## config.mk

```make
export PLATFORM = asap7
export DESIGN_NAME = audio_play_sched_flat
export DESIGN_NICKNAME = d
export VERILOG_FILES = /design/src/rtl/audio_play_sched_pkg.sv /design/src/rtl/audio_play_sched_if.sv /design/src/rtl/audio_play_chan.sv /design/src/rtl/audio_play_sched.sv /design/src/flat_wrapper.sv
export SDC_FILE = /design/constraint.sdc
export NUM_CORES = 1
export LEC_CHECK = 0
export ABC_AREA = 1
export BUFFER_PORTS_ARGS = -buffer_cell BUFx2_ASAP7_75t_R
export CORE_ASPECT_RATIO = 0.6
export CORE_MARGIN = 2
export CORE_UTILIZATION = 60
export CORNER = TC
export DETAILED_ROUTE_END_ITERATION = 16
export GPL_TIMING_DRIVEN = 0
export PLACE_DENSITY = 0.87
export SLEW_MARGIN = 20
export SYNTH_ARGS = -nofsm -noshare
export SYNTH_HDL_FRONTEND = slang
export SYNTH_SLANG_ARGS = --single-unit
```

## constraint.sdc

```tcl
# times in ps, capacitances in fF
create_clock -name clk -period 450 [get_ports clk]
set_clock_uncertainty 10 [all_clocks]
set_input_delay 22.5 -clock clk [delete_from_list [all_inputs] [get_ports clk]]
set_output_delay 22.5 -clock clk [all_outputs]
set_load 5 [all_outputs]
```

## src/rtl/audio_play_sched_pkg.sv

```systemverilog
// Shared constants and types for the two-channel sample playback scheduler.
package audio_play_sched_pkg;

  localparam logic [7:0] SILENCE = 8'h80;  // excess-128 mid-scale
  localparam int NUM_CH = 2;
  localparam int CH_L   = 0;
  localparam int CH_R   = 1;

  // Fetch arbiter: one shared memory read takes IDLE -> READ -> WAIT.
  typedef enum logic [1:0] {
    ST_IDLE = 2'd0,
    ST_READ = 2'd1,
    ST_WAIT = 2'd2
  } fetch_state_e;

endpackage

```

## src/rtl/audio_play_sched_if.sv

```systemverilog
// Sample memory bus: registered single-port read, data one cycle after strobe.
interface audio_play_sched_if #(
  parameter int ADDR_W = 12
);
  logic              mem_rd;
  logic [ADDR_W-1:0] mem_addr;
  logic [7:0]        mem_data;

  modport master (output mem_rd, output mem_addr, input  mem_data);
  modport slave  (input  mem_rd, input  mem_addr, output mem_data);
endinterface

```

## src/rtl/audio_play_chan.sv

```systemverilog
// One playback channel: address walk, loop reload, pending flag, DAC sample.
module audio_play_chan
  import audio_play_sched_pkg::*;
#(
  parameter int ADDR_W = 12
) (
  input  logic              clk,
  input  logic              Reset,
  input  logic              i_tick,
  input  logic              i_go,
  input  logic              i_stop,
  input  logic [ADDR_W-1:0] i_start,
  input  logic [ADDR_W-1:0] i_len,
  input  logic              i_loop,
  input  logic              i_wr,      // arbiter is in WAIT for this channel
  input  logic [7:0]        i_data,
  output logic [ADDR_W-1:0] o_ptr,
  output logic              o_pending,
  output logic              o_active,
  output logic              o_done,
  output logic [7:0]        o_sample
);

  logic [ADDR_W-1:0] r_ptr, r_rem, r_base, r_len;
  logic              r_loop, r_active, r_pending, r_done;
  logic [7:0]        r_sample;
  logic              w_go, w_commit, w_last;

  // A zero-length go is no go at all, so it must not cancel a fetch either.
  assign w_go     = i_go && (i_len != '0);
  // Pending is still set only if no stop/go touched the channel since the tick;
  // a go or stop in the WAIT cycle itself also discards the returning byte.
  assign w_commit = i_wr && r_pending && !w_go && !i_stop;
  assign w_last   = (r_rem == ADDR_W'(1));

  // Channel state: tick scheduling, fetch commit, then stop/go override.
  always_ff @(posedge clk) begin
    if (Reset) begin
      r_ptr     <= '0;
      r_rem     <= '0;
      r_base    <= '0;
      r_len     <= '0;
      r_loop    <= 1'b0;
      r_active  <= 1'b0;
      r_pending <= 1'b0;
      r_done    <= 1'b0;
      r_sample  <= SILENCE;
    end else begin
      r_done <= 1'b0;
      if (i_tick) begin
        if (r_active) r_pending <= 1'b1;
        else          r_sample  <= SILENCE;
      end
      if (w_commit) begin
        r_sample  <= i_data;
        r_pending <= 1'b0;
        r_ptr     <= r_ptr + 1'b1;
        r_rem     <= r_rem - 1'b1;
        if (w_last) begin
          if (r_loop) begin
            r_ptr <= r_base;
            r_rem <= r_len;
          end else begin
            r_active <= 1'b0;
            r_done   <= 1'b1;
          end
        end
      end
      // Stop beats go; both beat a coincident tick.
      if (i_stop) begin
        r_active  <= 1'b0;
        r_pending <= 1'b0;
      end else if (w_go) begin
        r_ptr     <= i_start;
        r_base    <= i_start;
        r_rem     <= i_len;
        r_len     <= i_len;
        r_loop    <= i_loop;
        r_active  <= 1'b1;
        r_pending <= 1'b0;
      end
    end
  end

  assign o_ptr     = r_ptr;
  assign o_pending = r_pending;
  assign o_active  = r_active;
  assign o_done    = r_done;
  assign o_sample  = r_sample;

endmodule

```

## src/rtl/audio_play_sched.sv

```systemverilog
// Two-channel playback scheduler: prescaler, round-robin fetch arbiter, memory mux.
module audio_play_sched
  import audio_play_sched_pkg::*;
#(
  parameter int ADDR_W = 12,
  parameter int DIV    = 7000,
  parameter int CNT_W  = 13
) (
  input  logic              clk,
  input  logic              Reset,
  input  logic              i_go_l,
  input  logic              i_go_r,
  input  logic              i_stop_l,
  input  logic              i_stop_r,
  input  logic [ADDR_W-1:0] i_start_l,
  input  logic [ADDR_W-1:0] i_start_r,
  input  logic [ADDR_W-1:0] i_len_l,
  input  logic [ADDR_W-1:0] i_len_r,
  input  logic              i_loop_l,
  input  logic              i_loop_r,
  audio_play_sched_if.master mem,
  output logic [7:0]        o_sample_l,
  output logic [7:0]        o_sample_r,
  output logic              o_active_l,
  output logic              o_active_r,
  output logic              o_done_l,
  output logic              o_done_r
);

  logic [CNT_W-1:0] r_cnt;
  logic             w_tick;
  fetch_state_e     r_state, w_state_nxt;
  logic             r_sel, w_sel_nxt, r_rr, w_rr_nxt;
  logic             w_mem_rd;
  logic [ADDR_W-1:0] w_mem_addr;

  logic [NUM_CH-1:0]             w_go, w_stop, w_loop, w_wr, w_pend, w_act, w_done;
  logic [NUM_CH-1:0][ADDR_W-1:0] w_start, w_len, w_ptr;
  logic [NUM_CH-1:0][7:0]        w_smp;

  assign w_go[CH_L]    = i_go_l;     assign w_go[CH_R]    = i_go_r;
  assign w_stop[CH_L]  = i_stop_l;   assign w_stop[CH_R]  = i_stop_r;
  assign w_loop[CH_L]  = i_loop_l;   assign w_loop[CH_R]  = i_loop_r;
  assign w_start[CH_L] = i_start_l;  assign w_start[CH_R] = i_start_r;
  assign w_len[CH_L]   = i_len_l;    assign w_len[CH_R]   = i_len_r;

  assign w_tick = (r_cnt == CNT_W'(DIV - 1));

  // Sample-rate prescaler, one tick per DIV clocks.
  always_ff @(posedge clk) begin
    if (Reset)       r_cnt <= '0;
    else if (w_tick) r_cnt <= '0;
    else             r_cnt <= r_cnt + 1'b1;
  end

  for (genvar g = 0; g < NUM_CH; g++) begin : g_ch
    audio_play_chan #(.ADDR_W(ADDR_W)) u_chan (
      .clk      (clk),
      .Reset    (Reset),
      .i_tick   (w_tick),
      .i_go     (w_go[g]),
      .i_stop   (w_stop[g]),
      .i_start  (w_start[g]),
      .i_len    (w_len[g]),
      .i_loop   (w_loop[g]),
      .i_wr     (w_wr[g]),
      .i_data   (mem.mem_data),
      .o_ptr    (w_ptr[g]),
      .o_pending(w_pend[g]),
      .o_active (w_act[g]),
      .o_done   (w_done[g]),
      .o_sample (w_smp[g])
    );
  end

  // Arbiter state, selected channel and round-robin pointer.
  always_ff @(posedge clk) begin
    if (Reset) begin
      r_state <= ST_IDLE;
      r_sel   <= 1'b0;
      r_rr    <= 1'b0;
    end else begin
      r_state <= w_state_nxt;
      r_sel   <= w_sel_nxt;
      r_rr    <= w_rr_nxt;
    end
  end

  // Next-state and bus drive; the pointer only flips when both channels contend.
  always_comb begin
    w_state_nxt = r_state;
    w_sel_nxt   = r_sel;
    w_rr_nxt    = r_rr;
    w_mem_rd    = 1'b0;
    w_mem_addr  = '0;
    w_wr        = '0;
    case (r_state)
      ST_IDLE: begin
        if (|w_pend) begin
          w_state_nxt = ST_READ;
          if (&w_pend) begin
            w_sel_nxt = r_rr;
            w_rr_nxt  = ~r_rr;
          end else begin
            w_sel_nxt = w_pend[CH_R];
          end
        end
      end
      ST_READ: begin
        w_mem_rd    = 1'b1;
        w_mem_addr  = w_ptr[r_sel];
        w_state_nxt = ST_WAIT;
      end
      ST_WAIT: begin
        w_wr[r_sel] = 1'b1;
        w_state_nxt = ST_IDLE;
      end
      default: w_state_nxt = ST_IDLE;
    endcase
  end

  assign mem.mem_rd   = w_mem_rd;
  assign mem.mem_addr = w_mem_addr;

  assign o_sample_l = w_smp[CH_L];
  assign o_sample_r = w_smp[CH_R];
  assign o_active_l = w_act[CH_L];
  assign o_active_r = w_act[CH_R];
  assign o_done_l   = w_done[CH_L];
  assign o_done_r   = w_done[CH_R];

endmodule

```

## src/flat_wrapper.sv

```systemverilog
// flat-port wrapper written by rule: the top's interface ports become plain ports
module audio_play_sched_flat import audio_play_sched_pkg::*;
#(
  parameter int ADDR_W = 12,
  parameter int DIV    = 7000,
  parameter int CNT_W  = 13
)
  (clk, Reset, i_go_l, i_go_r, i_stop_l, i_stop_r, i_start_l, i_start_r, i_len_l, i_len_r, i_loop_l, i_loop_r, o_sample_l, o_sample_r, o_active_l, o_active_r, o_done_l, o_done_r, mem_mem_rd, mem_mem_addr, mem_mem_data);
  audio_play_sched_if #(.ADDR_W(ADDR_W)) mem_i ();
  input  logic clk;
  input  logic Reset;
  input  logic i_go_l;
  input  logic i_go_r;
  input  logic i_stop_l;
  input  logic i_stop_r;
  input  logic [ADDR_W-1:0] i_start_l;
  input  logic [ADDR_W-1:0] i_start_r;
  input  logic [ADDR_W-1:0] i_len_l;
  input  logic [ADDR_W-1:0] i_len_r;
  input  logic i_loop_l;
  input  logic i_loop_r;
  output logic [7:0] o_sample_l;
  output logic [7:0] o_sample_r;
  output logic o_active_l;
  output logic o_active_r;
  output logic o_done_l;
  output logic o_done_r;
  output wire logic [$bits(mem_i.mem_rd)-1:0] mem_mem_rd;
  output wire logic [$bits(mem_i.mem_addr)-1:0] mem_mem_addr;
  input wire logic [$bits(mem_i.mem_data)-1:0] mem_mem_data;
  assign mem_mem_rd = mem_i.mem_rd;
  assign mem_mem_addr = mem_i.mem_addr;
  assign mem_i.mem_data = mem_mem_data;
  audio_play_sched #(.ADDR_W(ADDR_W), .DIV(DIV), .CNT_W(CNT_W)) u_core (.clk(clk), .Reset(Reset), .i_go_l(i_go_l), .i_go_r(i_go_r), .i_stop_l(i_stop_l), .i_stop_r(i_stop_r), .i_start_l(i_start_l), .i_start_r(i_start_r), .i_len_l(i_len_l), .i_len_r(i_len_r), .i_loop_l(i_loop_l), .i_loop_r(i_loop_r), .mem(mem_i), .o_sample_l(o_sample_l), .o_sample_r(o_sample_r), .o_active_l(o_active_l), .o_active_r(o_active_r), .o_done_l(o_done_l), .o_done_r(o_done_r));
endmodule
```

==> metrics.cfg, run 1 <==
[drt]
drc_errors = 0
wirelength_um = 3000
vias_per_cell = 7.10
ant_nets = 0
dr.pass1.iters = 4
wl_per_cell_um = 2.17
via_count = 9802
drtIter0Drc = 169

[final_layout]
fillCellCount = 827
final_core_util = 0.777
instances_no_fill = 1381
final_layout_size_suffix_gt1_frac = 0.408
final_nets = 1355
mostFrequentLayoutCells = BUFx2, NAND2x1, DFFHQNx1
regArea_um2 = 39.9
final_common_cell = BUFx2
area_delta_synth_final_pct = 24.6
antenna_cells = 0
multi_input_area_um2 = 69.8

[cts]
tritoncts = done
postCtsSetupRepairBufs = 0
clk_pin_slew_ps = 17
cts_max_path_buffers = 2
cts_buffers = 17
clock_latency_ps = 86
clockRootBuffer = BUFx4
clock_sinks = 137
h-tree-depth = 4

[synthesis]
synth_nets = 1048
synth.distinct_cells = 31
ys_seq_elements = 137
syn_area_um2 = 119
ys_warn_count = 1
synth.avg_cell_area_um2 = 0.121
synthFlopType = DFFHQNx1
async_reset_ff_frac = 0
ys_seq_area_frac = 0.336
synthCells = 984

[timing]
slew_headroom = 0.701
slew_viol_final = 0
fmax_mhz = 2900
tightest_slew_ps = 95.6
fin_crit_sh = 0.766
rsz0062_at_grt = false
hold_viol = 0
finalSetupViolCount = 0
fin_tns_setup_ps = 0
min_period_ps = 345

[placement]
io_buffers = 95
gp_congestion = 0.602
placedCellCount = 1157
dp_hpwl_um = 2100

[power]
powerDensity_mw_per_mm2 = 6410
p_leak_nw = 140
ir_worst_vdd_v = 0.00324
power_w = 0.000948

[global_route]
track_usage = 0.110
grt_max_degree = 17
grt_pass1_wl_um = 4640
grt.overflow.total = 0
grt_pass1_vias = 8985

[die]
die_y_um = 14.9
core_region_area_um2 = 190
pin_count = 97
die-area_um2 = 330
initial_core_util = 0.624
die_w_um = 22.2
num_rows = 39

[critical_path]
critical-path-slowest-cell = DFFHQNx1
cp-start-kind = flip-flop
max_stage_delay_ps = 68
critical-path-top-delay-family = simple AND/OR/NAND/NOR gates
cp.buffers_inverters = 3
worstPathCellList = NAND2x1 -> NOR2x1 -> NAND3x2 -> NOR2x2 -> INVx2 -> BUFx6f -> OA21x2 -> OAI21x1 -> AOI21x1 -> BUFx2
endpoint_kind = flip-flop
critPathMaxFanout = 10
path_class = reg2reg
cp_data_required_time_ps = 513
cp.arrival_ps = 407

[run]
drv_cap = 0

[min_path]
worstHoldPathType = in2reg

[run_status]
status = finished clean

==> area by class of cell <==
class,instances,share of cell area
Multi-Input combinational cell,683,0.472
Sequential cell,137,0.270
Timing Repair Buffer,288,0.142
Inverter,122,0.0366
Clock buffer,23,0.0327
Buffer,42,0.0245
Tap cell,78,0.0154
Clock inverter,8,0.00719
==> layer usage <==
layer | part of all wire | routed length [um] | vias to the layer above | track usage
M7 | 0 | 0 | - | 0
M6 | 0 | 0 | 0 | 0
M5 | 0.026 | 77 | 0 | 0.0249
M4 | 0.17 | 513 | 87 | 0.0471
M3 | 0.43 | 1280 | 804 | 0.191
M2 | 0.38 | 1130 | 5127 | 0.275
M1 | - | - | 3784 | -
==> power breakdown <==
group	internal, W	switching, W
sequential	0.000378	0.0000133
clock	0.000236	0.000164
combinational	0.0000741	0.0000820
==> cells in the mapped netlist, types with 6 or more instances <==
cell	n	area share
AND2x2	39	0.029
AND3x1	40	0.029
AO21x1	29	0.021
AOI21x1	112	0.11
BUFx2	23	0.014
BUFx3	12	0.0088
DFFHQNx1	137	0.34
INVx1	117	0.043
NAND2x1	140	0.10
NAND3x1	8	0.011
NOR2x1	111	0.082
NOR3x1	6	0.0081
OA211x2	6	0.0059
OA21x2	84	0.072
OAI21x1	49	0.048
OR3x1	12	0.0088
XOR2x2	25	0.034
==> through the flow <==
step,hold slack [ps],setup WS (ps),cell area (um2)
2_1_floorplan,21.0,152,119
3_3_place_gp,41.4,126,128
3_5_place_dp,41.5,122,128
4_1_cts,0.00806,108,148
5_1_grt,0.123,92.8,148
6_report,2.97,105,148
==> registers in the layout (all words and copies together), names as in the netlist <==
signal,count
u_core.g_ch.u_chan.o_ptr,24
u_core.g_ch.u_chan.r_base,24
u_core.g_ch.u_chan.r_len,24
u_core.g_ch.u_chan.r_rem,24
u_core.g_ch.u_chan.o_sample,16
u_core.r_cnt,13
u_core.g_ch.u_chan.o_active,2
u_core.g_ch.u_chan.o_done,2
u_core.g_ch.u_chan.o_pending,2
u_core.g_ch.u_chan.r_loop,2
u_core.r_state,2
u_core.r_rr,1
u_core.r_sel,1
==> cell families after synthesis <==
| family | Yosys count | synth area share |
|---|---|---|
| AOI/OAI and AO/OA | 284 | 0.263 |
| xor gates and xnor gates | 27 | 0.0364 |
| buffers and inverters | 164 | 0.0762 |
| DFF | 137 | 0.336 |
| and+or+nand+nor | 372 | 0.288 |
==> what timing repair did <==
| item | in CTS | in global routing |
|---|---|---|
| endpoints found under the hold margin | 119 | 3 |
| hold buffers | 190 | 3 |
| gates resized for setup | 0 | 0 |
| setup endpoints to repair | 0 | 0 |
==> worst register-to-register path: cells and delay by family (launching register included) <==
kind | cells | stage delay, ps
and+or+nand+nor | 4 | 118
buffers and inverters | 3 | 87
DFF | 1 | 68
AOI/OAI and AO/OA | 3 | 50
==> final timing paths <==
check	from	endpoint	slack (ps)	depth (start not counted)
worst max-delay path	u_core.g_ch[1].u_chan.r_rem[4]	u_core.g_ch[1].u_chan.o_ptr[8]	105	10
worst min-delay path	i_start_r[2]	u_core.g_ch[1].u_chan.o_ptr[2]	3	6
worst max register to register	u_core.g_ch[1].u_chan.r_rem[4]	u_core.g_ch[1].u_chan.o_ptr[8]	105	10
worst min register to register	u_core.g_ch[1].u_chan.r_base[10]	u_core.g_ch[1].u_chan.r_base[10]	46	1
Note: power is estimated with default switching activity, not from simulation.
==> run 2, diff against run 1 <==
==> constraint.sdc (replaced) <==
# times in ps, capacitances in fF
create_clock -name clk -period 320 [get_ports clk]
set_clock_uncertainty 10 [all_clocks]
set_input_delay 16 -clock clk [delete_from_list [all_inputs] [get_ports clk]]
set_output_delay 16 -clock clk [all_outputs]
set_load 5 [all_outputs]
==> run 2 against run 1 <==
  * First-iteration DRC count down 18%
  * Flip-flop and latch count unchanged
  * Global-route usage up 0.37 points
  * Die area unchanged
  * Sequential power up 41%
  * Wire length up 5.4%
  * Critical path depth down 3
  * Utilization up 3.0 points
  * Fmax up 8.0%
  * Worst hold slack worse by 1.2 ps
  * Total power up 42%
  * Final cell count up 4.7%
  * Highest routed layer unchanged
==> metrics.cfg, run 2 (same netlist as run 1, synthesis figures left out) <==
[die]
die_y_um = 14.9
die-area_um2 = 330
die_w_um = 22.2
initial_core_util = 0.624
core_region_area_um2 = 190
pin_count = 97
num_rows = 39

[critical_path]
critPathMaxFanout = 10
critical-path-slowest-cell = DFFHQNx1
cp.arrival_ps = 378
max_stage_delay_ps = 69
r2r_start = u_core.r_sel
cp-startpoint = u_core.r_sel
crit_path_frequent_cell = INVx2
endpoint_kind = flip-flop
cp_data_required_time_ps = 379
cp-start-kind = flip-flop
path_class = reg2reg
worstPathCellList = INVx2 -> OR4x1 -> INVx2 -> NAND2x2 -> BUFx6f -> OR3x1 -> AOI21x1
r2r_setup_slack_ps = 0.5

[cts]
cts_buffers = 17
cts_max_path_buffers = 2
clock_sinks = 137
clock_latency_ps = 87
clockRootBuffer = BUFx4
tritoncts = done
h-tree-depth = 4
clk_pin_slew_ps = 16

[drt]
wl_per_cell_um = 2.19
drc_errors = 0
dr.pass1.iters = 4
wl_m3_um = 1390
wirelength_um = 3160
vias_per_cell = 7.10
wl_m4_um = 550
via_count = 10300
ant_nets = 0
drtIter0Drc = 138
m2_length_um = 1130
highest_layer = M5

[timing]
setup_ws_ps = 0.525
slew_viol_final = 0
hold_viol = 0
finalSetupViolCount = 0
fin_crit_sh = 0.998
slew_headroom = 0.705
tightest_slew_ps = 94.3
rsz0062_at_grt = true
min_period_ps = 319
whs_ps = 1.80
fmax_mhz = 3130

[final_layout]
fillCellCount = 750
final_layout_size_suffix_gt1_frac = 0.444
area_delta_synth_final_pct = 29.4
stdcell_area_um2 = 154
final_nets = 1420
final_common_cell = BUFx2
antenna_cells = 0
mostFrequentLayoutCells = BUFx2, NAND2x1, DFFHQNx1

[placement]
place_ws_ps = -7.53
dp_hpwl_um = 2100
gp_congestion = 0.602
io_buffers = 95
place_area_um2 = 128

[power]
switchingPower_w = 0.000370
p_int_w = 0.000977
powerDensity_mw_per_mm2 = 8760
power_w = 0.00135
seq_power_share = 0.409
p_comb_frac = 0.174
power.share.switching = 0.275
p_leak_nw = 149
power.share.clock = 0.418
ir_worst_vdd_v = 0.00457

[run_status]
status = finished clean

[global_route]
grt.overflow.total = 0
grt_max_degree = 17
grt_pass1_wl_um = 4800
track_usage = 0.113
grt_pass1_vias = 9358

[run]
drv_cap = 0

[min_path]
worstHoldPathType = in2reg
hp-start = i_len_r[0]

[run 2: cell count changes in the layout (fill, tap and decap cells not counted), sizes merged]
cell / delta
BUF: +65
[run 2: final timing paths]
check | endpoint | cells past startpoint
setup / recovery | u_core.g_ch[0].u_chan.o_ptr[1] | 7
setup reg to reg | u_core.g_ch[0].u_chan.o_ptr[1] | 7
hold / removal | u_core.g_ch[1].u_chan.r_rem[0] | 6
hold reg to reg | u_core.g_ch[1].u_chan.r_base[10] | 1
[run 2: metal layers]
layer | track usage | up-vias
M7 | 0 | -
M6 | 0 | 0
M5 | 0.0273 | 0
M4 | 0.0530 | 92
M3 | 0.202 | 879
M2 | 0.275 | 5385
M1 | - | 3915
[run 2: per-stage QoR]
stage	cells	utilization	setup TNS, ps
after global routing	1446	0.807	-19.4
after floorplan	984	-	0
final	1446	0.807	0
after detailed placement	1157	0.672	-41.6
after global placement	1157	0.672	-17.4
after CTS	1426	0.795	0
[run 2: timing repair]
item,CTS,global route
resized for setup,5,13
hold buffers,237,1
setup buffers,1,19
setup endpoints to repair,19,36
pin swaps,1,2
endpoints found under the hold margin,119,1
gates cloned,0,0
[run 2: area by class of cell]
type	instances	area, um2	share of cell area
plain buffers	42	3.81	0.0248
clock buffers	23	4.84	0.0315
clock inverters	8	1.06	0.00692
inverters	122	5.50	0.0358
multi-input cells	683	70.1	0.456
flip-flops and latches	137	40.0	0.260
well taps	78	2.27	0.0148
repair buffers	353	26.1	0.170
[run 2: power groups by stage]
stage | combinational, W | clock [W] | sequential, W
2_1_floorplan | 0.000146 | 0 | 0.000565
3_3_place_gp | 0.000177 | 0 | 0.000566
3_5_place_dp | 0.000179 | 0 | 0.000567
4_1_cts | 0.000224 | 0.000561 | 0.000551
5_1_grt | 0.000242 | 0.000580 | 0.000551
6_report | 0.000234 | 0.000563 | 0.000551
[run 2: critical path, delay by kind of cell (launching register included)]
| kind | cells | cell delay, ps |
|---|---|---|
| AO/OA/AOI/OAI | 1 | 13 |
| AND/OR/NAND/NOR | 3 | 113 |
| buffers and inverters | 3 | 91 |
| flip-flops | 1 | 69 |
==> run 3, diff against run 2 <==
--- a/config.mk
+++ b/config.mk
@@ -13,7 +13,7 @@
 export CORNER = TC
 export DETAILED_ROUTE_END_ITERATION = 16
 export GPL_TIMING_DRIVEN = 0
-export PLACE_DENSITY = 0.87
+export PLACE_DENSITY = 0.83
 export SLEW_MARGIN = 20
 export SYNTH_ARGS = -nofsm -noshare
 export SYNTH_HDL_FRONTEND = slang
==> run 3 against run 2 <==
  * Worst setup slack improved by 4.8 ps
  * Non-clock buffer count rose by 1
  * Flip-flop and latch count did not move
  * Worst hold slack improved by 1.9 ps
  * Sequential share of layout area rose by 0.082 points
  * Combinational power barely moved
  * Final cell count barely moved
  * Largest cell class unchanged
==> metrics.cfg, run 3 (same netlist as run 1, synthesis figures left out) <==
[run]
drv_cap = 0

[min_path]
worstHoldPathType = in2reg

[die]
pin_count = 97
die_y_um = 14.9
die_w_um = 22.2
core_region_area_um2 = 190
initial_core_util = 0.624
die-area_um2 = 330
num_rows = 39

[timing]
tightest_slew_ps = 96.1
min_period_ps = 315
fin_tns_setup_ps = 0
fin_crit_sh = 0.983
slew_viol_final = 0
slew_headroom = 0.700
finalSetupViolCount = 0
rsz0062_at_grt = true
hold_viol = 0
fmax_mhz = 3180

[global_route]
track_usage = 0.110
grtUsagem2 = 0.270
grt.overflow.total = 0
global_route.usage.m4 = 0.0549
grt_pass1_wl_um = 4650
grt_pass1_vias = 9171
grt_busiest_layer = M2
grt_max_degree = 17
use_m3 = 0.193

[cts]
clk_pin_slew_ps = 16
cts_max_path_buffers = 2
cts_buffers = 17
h-tree-depth = 4
clock_latency_ps = 85
clockRootBuffer = BUFx4
tritoncts = done
clock_sinks = 137

[final_layout]
area_delta_synth_final_pct = 29.0
stdcell_area_um2 = 153
final_common_cell = BUFx2
final_core_util = 0.804
final_nets = 1421
final_layout_size_suffix_gt1_frac = 0.441
mostFrequentLayoutCells = BUFx2, NAND2x1, DFFHQNx1
instances_no_fill = 1445
antenna_cells = 0
fillCellCount = 840

[critical_path]
cp-start-kind = flip-flop
endpoint_kind = flip-flop
path_class = reg2reg
cp.arrival_ps = 373
cp_data_required_time_ps = 378
critPathMaxFanout = 10
worstPathCellList = INVx2 -> OR4x1 -> INVx2 -> NAND2x2 -> BUFx6f -> OR3x1 -> AOI21x1
critical-path-slowest-cell = DFFHQNx1
crit_path_frequent_cell = INVx2
max_stage_delay_ps = 68

[power]
power.share.switching = 0.256
ir_worst_vdd_v = 0.00375
switchingPower_w = 0.000344
p_comb_frac = 0.174
p_int_w = 0.00100
seq_power_share = 0.409
power.share.clock = 0.416
powerDensity_mw_per_mm2 = 8790
power_w = 0.00135
p_leak_nw = 147

[drt]
wl_m3_um = 1310
wl_per_cell_um = 2.12
ant_nets = 0
wirelength_um = 3060
wl_m4_um = 484
drc_errors = 0
drtIter0Drc = 152
vias_per_cell = 6.99
dr.pass1.iters = 6
m2_length_um = 1190
via_count = 10100

[placement]
io_buffers = 95
placedCellCount = 1157
place_area_um2 = 128
dp_hpwl_um = 2090
gp_congestion = 0.595

[run_status]
status = finished clean

==> run 3: path summary, 6_finish.rpt <==
path | slack, ps | depth (start not counted) | startpoint | endpoint
hold / removal | 4 | 6 | i_len_l[3] | u_core.g_ch[0].u_chan.r_rem[3]
hold reg to reg | 45 | 1 | u_core.g_ch[1].u_chan.r_base[10] | u_core.g_ch[1].u_chan.r_base[10]
setup / recovery | 5 | 7 | u_core.r_sel | u_core.g_ch[0].u_chan.o_ptr[1]
setup reg to reg | 5 | 7 | u_core.r_sel | u_core.g_ch[0].u_chan.o_ptr[1]
==> run 3: area by class of cell <==
type,count,area (um2),area share
inverter,122,5.47,0.0357
sequential,137,40.0,0.261
clock buffer,27,5.48,0.0358
timing repair buffer,354,26.0,0.170
multi-input combinational,683,70.1,0.457
tap,78,2.27,0.0148
clock inverter,2,0.175,0.00114
buffer,42,3.78,0.0246
==> run 3: routing by layer <==
metal,vias to the layer above,part of all wire
M7,-,0
M2,5330,0.39
M4,78,0.16
M3,773,0.43
M1,3914,-
M6,0,0
M5,0,0.023
==> run 3: power groups by stage <==
stage,combinational (W),clock (W),sequential [W]
2_1_floorplan,0.000146,0,0.000565
5_1_grt,0.000243,0.000578,0.000552
3_5_place_dp,0.000180,0,0.000567
3_3_place_gp,0.000178,0,0.000566
6_report,0.000235,0.000561,0.000552
4_1_cts,0.000225,0.000559,0.000552
==> run 3: repair_timing <==
item	CTS	global route
hold buffers	238	10
endpoints found under the setup margin	16	37
endpoints found under the hold margin	119	10
resized for setup	4	10
setup buffers	1	10
pin swaps	1	1
==> run 3: worst max-delay path, delay by kind of cell, from the launching register on <==
family / cells / cell delay (ps)
compound gates: 1 / 12
flops: 1 / 68
buf+inv: 3 / 89
simple gates: 3 / 113
==> run 3: stage by stage <==
step	hold slack [ps]	setup slack [ps]
3_3_place_gp	34.8	-4.53
4_1_cts	-5.26	2.74
2_1_floorplan	14.5	21.7
6_report	3.71	5.33
5_1_grt	0.435	-2.83
3_5_place_dp	34.5	-6.57
